--- config.mk ---
export PLATFORM = ihp-sg13g2
export DESIGN_NAME = rho_rotate_stage
export DESIGN_NICKNAME = d
export VERILOG_FILES = /design/src/rtl/rho_rotate_stage_pkg.sv /design/src/rtl/rho_rotate_stage_controller.sv /design/src/rtl/rho_rotate_stage.sv
export SDC_FILE = /design/constraint.sdc
export NUM_CORES = 2
export LEC_CHECK = 0
export ABC_CLOCK_PERIOD_IN_PS = 1700
export BUFFER_PORTS_ARGS = -buffer_cell sg13g2_buf_1
export CORE_MARGIN = 25
export CORE_UTILIZATION = 45
export DETAILED_ROUTE_END_ITERATION = 7
export PLACE_DENSITY = 0.65
export REMOVE_ABC_BUFFERS = 1
export SETUP_SLACK_MARGIN = 0.02
export SYNTH_ARGS = -nofsm -noshare
export SYNTH_HDL_FRONTEND = slang
export SYNTH_SLANG_ARGS = --single-unit
--- constraint.sdc ---
create_clock -name clk -period 1.7 [get_ports clk]
set_input_delay 0.085 -clock clk [delete_from_list [all_inputs] [get_ports clk]]
set_output_delay 0.085 -clock clk [all_outputs]
set_load 0.03 [all_outputs]
--- src/rtl/rho_rotate_stage_pkg.sv ---
// Shared constants for the Keccak rho stage: FSM encoding,
// lane geometry and the per-lane rotation offsets.
package rho_rotate_stage_pkg;

    localparam int LANE_LEN = 64;
    localparam int SLICE_W  = 25;
    localparam int CNT_W    = 6;

    localparam logic [2:0] ST_IDLE   = 3'd0;
    localparam logic [2:0] ST_LOAD   = 3'd1;
    localparam logic [2:0] ST_ROTATE = 3'd2;
    localparam logic [2:0] ST_INFORM = 3'd3;
    localparam logic [2:0] ST_OUTPUT = 3'd4;

    localparam logic [CNT_W-1:0] SLICE_LAST = 6'd63;
    // Largest offset is 62, so the rotate phase runs rotCnt 0..61.
    localparam logic [CNT_W-1:0] ROT_LAST   = 6'd61;

    // Indexed by lane i = 5*y + x.
    localparam logic [CNT_W-1:0] RHO_OFFSET [SLICE_W] = '{
        6'd0,  6'd1,  6'd62, 6'd28, 6'd27,
        6'd36, 6'd44, 6'd6,  6'd55, 6'd20,
        6'd3,  6'd10, 6'd43, 6'd25, 6'd39,
        6'd41, 6'd45, 6'd15, 6'd21, 6'd8,
        6'd18, 6'd2,  6'd61, 6'd56, 6'd14
    };

endpackage

--- src/rtl/rho_rotate_stage_controller.sv ---
// Sequencing FSM for the rho stage: load, rotate, inform,
// stream out; counters live in the datapath.
module rho_rotate_stage_controller
    import rho_rotate_stage_pkg::*;
(
    input  logic clk,
    input  logic rst,
    input  logic inReady,
    input  logic sliceLast,
    input  logic rotLast,
    output logic ldEn,
    output logic rotEn,
    output logic outEn,
    output logic cntClr,
    output logic ready,
    output logic outReady
);

    logic [2:0] state;
    logic [2:0] stateNext;

    always_ff @(posedge clk or posedge rst) begin
        if (rst) begin
            state <= ST_IDLE;
        end else begin
            state <= stateNext;
        end
    end

    always_comb begin
        stateNext = state;
        cntClr    = 1'b0;
        unique case (state)
            ST_IDLE: begin
                if (inReady) begin
                    stateNext = ST_LOAD;
                    cntClr    = 1'b1;
                end
            end
            ST_LOAD: begin
                if (sliceLast) begin
                    stateNext = ST_ROTATE;
                    cntClr    = 1'b1;
                end
            end
            ST_ROTATE: begin
                if (rotLast) begin
                    stateNext = ST_INFORM;
                end
            end
            ST_INFORM: begin
                stateNext = ST_OUTPUT;
                cntClr    = 1'b1;
            end
            ST_OUTPUT: begin
                if (sliceLast) begin
                    stateNext = ST_IDLE;
                end
            end
            default: begin
                stateNext = ST_IDLE;
            end
        endcase
    end

    assign ready    = (state == ST_IDLE);
    assign ldEn     = (state == ST_LOAD);
    assign rotEn    = (state == ST_ROTATE);
    assign outReady = (state == ST_INFORM);
    assign outEn    = (state == ST_OUTPUT);

endmodule

--- src/rtl/rho_rotate_stage.sv ---
// Keccak rho step: capture 64 slices, rotate every lane by its
// fixed offset one bit per cycle, then stream slices back out.
module rho_rotate_stage
    import rho_rotate_stage_pkg::*;
(
    input  logic               clk,
    input  logic               rst,
    input  logic               inReady,
    input  logic [SLICE_W-1:0] sliceIn,
    output logic               ready,
    output logic               outReady,
    output logic [SLICE_W-1:0] sliceOut
);

    logic [CNT_W-1:0]    sliceCnt;
    logic [CNT_W-1:0]    rotCnt;
    logic                ldEn;
    logic                rotEn;
    logic                outEn;
    logic                cntClr;
    logic                sliceLast;
    logic                rotLast;
    logic [LANE_LEN-1:0] lane [SLICE_W];

    assign sliceLast = (sliceCnt == SLICE_LAST);
    assign rotLast   = (rotCnt == ROT_LAST);

    rho_rotate_stage_controller u_ctrl (
        .clk      (clk),
        .rst      (rst),
        .inReady  (inReady),
        .sliceLast(sliceLast),
        .rotLast  (rotLast),
        .ldEn     (ldEn),
        .rotEn    (rotEn),
        .outEn    (outEn),
        .cntClr   (cntClr),
        .ready    (ready),
        .outReady (outReady)
    );

    always_ff @(posedge clk or posedge rst) begin
        if (rst) begin
            sliceCnt <= '0;
            rotCnt   <= '0;
        end else if (cntClr) begin
            sliceCnt <= '0;
            rotCnt   <= '0;
        end else begin
            if (ldEn || outEn) begin
                sliceCnt <= sliceCnt + 1'b1;
            end
            if (rotEn) begin
                rotCnt <= rotCnt + 1'b1;
            end
        end
    end

    // A lane stops shifting once rotCnt reaches its offset.
    always_ff @(posedge clk) begin
        for (int i = 0; i < SLICE_W; i++) begin
            if (ldEn) begin
                lane[i][sliceCnt] <= sliceIn[i];
            end else if (rotEn && (rotCnt < RHO_OFFSET[i])) begin
                lane[i] <= {lane[i][LANE_LEN-2:0], lane[i][LANE_LEN-1]};
            end
        end
    end

    always_comb begin
        sliceOut = '0;
        if (outEn) begin
            for (int i = 0; i < SLICE_W; i++) begin
                sliceOut[i] = lane[i][sliceCnt];
            end
        end
    end

endmodule
## Yosys cells after proc, flatten, opt, wreduce, memory -nomap -nowiden

Memory sizes are Yosys's and may differ from the RTL's.
Index checks and enable logic that the tools add are counted.
Widths: inputs -> output; s select.

| storage, ports and cells | value |
|---|---|
| flip-flop bits (word level) | 15 |
| RAM bits | 1,600 |
| input port bits | 28 |
| output and inout bits | 27 |
| logic and storage cells | 3,283 |
| memories | 1 |

| cells by class | value |
|---|---|
| $add $sub $neg | 2 |
| $lt $le $gt $ge | 26 |
| equality and inequality tests | 10 |
| multiplexer cells | 1,675 |
| bitwise operators | 1,536 |
| reduce and logical (&&, ||, !) cells | 30 |

Memories:

| name | words | bits a word | rd ports | clocked after memory_dff | write ports | RTL line | RTL |
|---|---|---|---|---|---|---|---|
| lane | 25 | 64 | 25 | 0 | 25 | rho_rotate_stage.sv:23 | `logic [LANE_LEN-1:0] lane [SLICE_W];` |

Operators by type and width:

| cell | count |
|---|---|
| $mux 1 | 1,637 |
| $or 1x1->1 | 1,536 |
| $bmux 1 s6 | 25 |
| $mux 64 | 1 |
| $lt 6x6->1 const B | 10 |
| $lt 6x5->1 const B | 6 |
| $logic_and 1x1->1 | 25 |
| $mux 25 | 1 |
| $lt 6x4->1 const B | 4 |
| $mux 6 | 4 |
| $pmux 3 s5 | 1 |
| $add 6x1->6 const B | 2 |
| $eq 6x6->1 const B | 2 |
| $lt 6x2->1 const B | 2 |
| $mux 3 | 4 |
| $lt 6x7->1 const B | 1 |
| $demux 1 s6 | 1 |
| $eq 3x2->1 const B | 2 |
| $ge 6x1->1 const B | 1 |
| $lt 6x1->1 const B | 1 |
| $lt 6x3->1 const B | 1 |
| $ne 2x1->1 const B | 3 |
| $reduce_and 4->1 | 1 |
| $reduce_bool 2->1 | 2 |
| 6 further kinds | 6 |

## Logic depth before layout (Yosys ltp)

| depth | value |
|---|---|
| depth in word-level cells | 6 |
| mapped depth | 12 |
| gate-level depth less buffers | 6 |

## Cells and area by module

From an unflattened synthesis, not the netlist that was laid out.

| unflattened totals | value |
|---|---|
| cells, all modules | 9,924 |
| area, all modules | 172,096.3 um2 |

By module, submodules not included:

| module | instances | cells an instance | area each (um2) | seq. area each (um2) |
|---|---|---|---|---|
| rho_rotate_stage | 1 | 9,900 | 171,748.0 | 78,969.9 |
| rho_rotate_stage_controller | 1 | 24 | 348.4 | 147.0 |

## Worst setup path after synthesis

No wires, ideal clock.

| timing | value |
|---|---|
| path kind | register -> output |
| from | reg sliceCnt[0] |
| to | out sliceOut[4] |
| arrival time | 1.324 ns |
| required time | 1.615 ns |
| slack | 0.291 ns |
| cell stages (with the launch flop) | 9 |
| buffers on the path | 4 |
| cell sequence | dfrbpq_1 buf_8 buf_8 buf_4 buf_8 mux4_1 a221oi_1 and4_1 a21oi_1 |

| on the way | value |
|---|---|
| word-level cells in the longest chain between the ends | 3 |

Ends and longest elaborated chain:

| item | RTL line | RTL |
|---|---|---|
| start, declared | rho_rotate_stage.sv:15 | `logic [CNT_W-1:0] sliceCnt;` |
| start signal, assigned | rho_rotate_stage.sv:51 | `sliceCnt <= sliceCnt + 1'b1;` |
| $bmux 1 s6 | rho_rotate_stage.sv:74 | `sliceOut[i] = lane[i][sliceCnt];` |
| $mux 1 (implied by the code) | rho_rotate_stage.sv:74 |  |
| $mux 25 | rho_rotate_stage.sv:72 | `if (outEn) begin` |
| end, declared | rho_rotate_stage.sv:12 | `output logic [SLICE_W-1:0] sliceOut` |

No other way between the ends. The select of a mux whose other input is x is not followed.

## Final worst setup path

| timing | value |
|---|---|
| from | reg sliceCnt[1] |
| to | out sliceOut[20] |

Same word-level chain as after synthesis.

==> results.md <==
* Post-DRT Antenna Nets at 0
* CTS Sinks at ~1.6k
* Post-DP Area at roughly 0.20 mm2
* Crit-path max FO at 8
* Final TNS setup at -132.56 ns
* Pin count of the biggest net entering global routing at 17
* Syn avg cell area at 17.0 um2
* Share of cells above drive strength 1 at 13.6%
* I/O Buffers at 54
* Sequential area share after synthesis at 44.8%
* Leak at 12500 nW
* # setup viols final at between 1k and 1.5k
* CTS tree: built
* Row cnt at approximately 170
* First-pass GRT wire length at between 700000 and 800000 um
* Rel. slew slack at 78.6%
* Final period util at 137%
* Fmax at 430 MHz
* Placer Congestion at 0.526
* Cell variety after synth at 38
* FF-to-FF Start: sliceCnt[2]
* DP Wirelength at 401000 um
* Global route overflow at 0
* Setup crit end: sliceOut[20]
* Total die area at 0.458 mm2
* Reg clk slew, reported paths at 0.03 ns
* Slew Viols, Final at 0
* Synth top cells by count: a21oi_1, dfrbpq_1, nor2b_1, nor2_1, mux2_1
* Root cell of the clock tree: buf_16
* Max-cap viol count at 0
* IO Pins at 55
* Via count at 87.8k
* #FFs+latches synth at 1615
* Clock skew at ~0.021 ns
* Worst setup EP type: output port
* Initial antenna violation count at 4
* RSZ-0062 raised after global routing: yes
* Worst path arrival time at roughly 2.2 ns
* Cells after Synth at between 10k and 15k
* Drt pass-1 iters at 7
* Synth top area share at 44.8%
* Synthesized area at 0.177 mm2
* Post-route cell area at around 0.22 mm2
* Drt wl/cell at 38.5 um
* # nets final at 13.5k
* Min setup slack post-route at -0.625 ns
* 1st-iter DRT viols at 7506
* Final hold viol count at 0
* Req. time, crit path at approximately 1.6 ns
* Violated checks: fanout limit, setup timing
* YS warnings at 2
* CTS H-Tree Depth at 5
* Initial Util at 45.3%
* Count leader, synth: a21oi_1
* Chip Height at 677 um
* Via count of the first global-routing pass at 82.6k
* CTS Buf Count at 252
* Crit start category: flop
* Top post-synthesis cells by area: dfrbpq_1, a21oi_1, mux2_1
* Peak supply drop at 0.0285 V
* FILL cells at 20.3k
* Final min period at between 2 and 2.5 ns
* # DRC at 0
* DRT Wirelength at 521000 um
* Slew @ Worst Pin at 0.538 ns
* WS Path Type: reg -> out
* Tot GR Track Use at 13.9%
* Primary FF master, synth: dfrbpq_1
* Core Box Area at 0.390 mm2
* Status: complete, but fails checks
* Worst Setup SP: sliceCnt[1]
* P&R area growth vs syn at 24.7%
* Power Dens Cells at slightly above 400 mW/mm2
* Tightest Hold Check Type: in -> async
* Max-fanout violation count at 1
* Max clock buf depth at 4
* Die width at between 600 and 700 um
* Reg2reg setup slack at -0.22 ns
* Reg2Reg Depth at 15
* DR vias/cell at roughly 6.5
* Area leader, netlist: dfrbpq_1
* Tapcell count at 0
* Reg-to-reg critical path endpoint: lane[0][657]
* Worst-skew pair later-pin latency at 0.48 ns
cells in the final DEF, fill, tap and decap left out, types with 8 or more instances in the layout:
master         Yosys  final
dlygate4sd3_1      0     26
nand3_1           27     27
nor2_2            19     38
dfrbpq_1        1615   1611
nor2b_2            4     27
a21oi_1         2398   2283
mux4_1           145    145
a21oi_2            4    119
tiehi              1   1600
xnor2_1           11     11
or2_1             26     18
or2_2              0      8
buf_4            297    162
nor3_2            31     35
a22oi_1          240    240
nand2b_1         107    106
buf_2            225    323
nor3_1            12      8
and2_1           295    292
nand2_1          571    566
buf_8            424    597
a221oi_1         108    108
and4_1            15     14
nor4_2             0     11
mux2_1           727    725
o21ai_1          644    644
nor2b_1         1096   1073
nand4_1            8      8
a21o_1            52     52
buf_16            29    493
nor2_1           991    972
buf_1            206   1116
inv_1             24     23
and3_1            11     10
nand2_2            4      9
logic make-up (layout without fill, tap and decap cells):
group	after synthesis	count (layout)	synth area share [%]
AO/OA/AOI/OAI	3446	3446	18.4
other	1	1603	0.00411
buffers and inverters	1207	2744	10.9
XOR/XNOR	12	12	0.0985
multiplexers	872	872	10.6
flip-flops	1615	1615	44.8
AND/OR/NAND/NOR	3235	3235	15.3
worst max-delay path, stage by stage (launching register included):
cell	delay [ns]
dfrbpq_2	0.22
buf_8	0.09
buf_16	0.08
buf_16	0.08
nor2_2	0.13
buf_16	0.12
buf_4	0.12
a22oi_1	0.08
nand2b_1	0.10
a21oi_1	0.24
nor4_2	0.12
a21oi_2	0.18
buf_8	0.12
buf_8	0.07
final cells by class:
class	count	area, um2	share of cell area, %
Clock buffer	265	12000	5.44
Inverter	26	163	0.0741
Clock inverter	1	5.44	0.00247
Multi-Input combinational cell	7565	79300	36.0
Timing Repair Buffer	2452	38300	17.3
Tie cell	1600	11600	5.27
Antenna cell	3	16.3	0.00741
Sequential cell	1615	79100	35.9
layer usage:
metal   global-route usage [%]  part of all wire (%)  routed length, um
Metal5                  0.0611                  0.29               1500
Metal4                    1.68                   8.7              45400
Metal3                    22.7                    44             231000
Metal2                    32.2                    47             244000
repair_timing:
| action | in CTS | in global routing |
|---|---|---|
| hold endpoints to repair | 254 | 0 |
| resized for setup | 297 | 378 |
| pin swaps | 102 | 170 |
| setup endpoints to repair | 1268 | 1417 |
| hold buffers | 26 | 0 |
| setup buffers | 75 | 86 |
| cloned | 0 | 0 |
through the flow:
step	instances	setup WS [ns]	utilization (%)	power (mW)	hold slack, ns
after floorplan	10800	-9.39	-	53.8	0.181
after global placement	13100	-0.416	51.4	54.7	0.276
after detailed placement	13100	-0.547	51.4	54.9	0.285
after CTS	13500	-0.754	55.4	89.5	0.0576
after global routing	13500	-0.838	56.5	91.5	0.0575
final	13500	-0.625	56.5	89.8	0.178
state kept, by name, indices dropped and copies added, names as in the netlist:
signal        flops
u_ctrl.state      3
sliceCnt          6
lane           1600
rotCnt            6
worst min-delay path by stage:
| stage | endpoint | slack, ns | cells past startpoint |
|---|---|---|---|
| 2_1_floorplan | lane[0][37] | 0.18 | 2 |
| 6_report | sliceCnt[0] | 0.18 | 2 |
| 3_5_place_dp | lane[0][883] | 0.28 | 2 |
| 4_1_cts | sliceCnt[0] | 0.06 | 2 |
| 5_1_grt | sliceCnt[0] | 0.06 | 2 |
| 3_3_place_gp | lane[0][130] | 0.28 | 2 |
power by group:
part | total, mW | internal, mW | switching [mW]
combinational | 3.04 | 1.41 | 1.63
sequential | 51.8 | 51.0 | 0.824
clock | 35.0 | 22.6 | 12.4
Power figures use the tool's default switching activity.
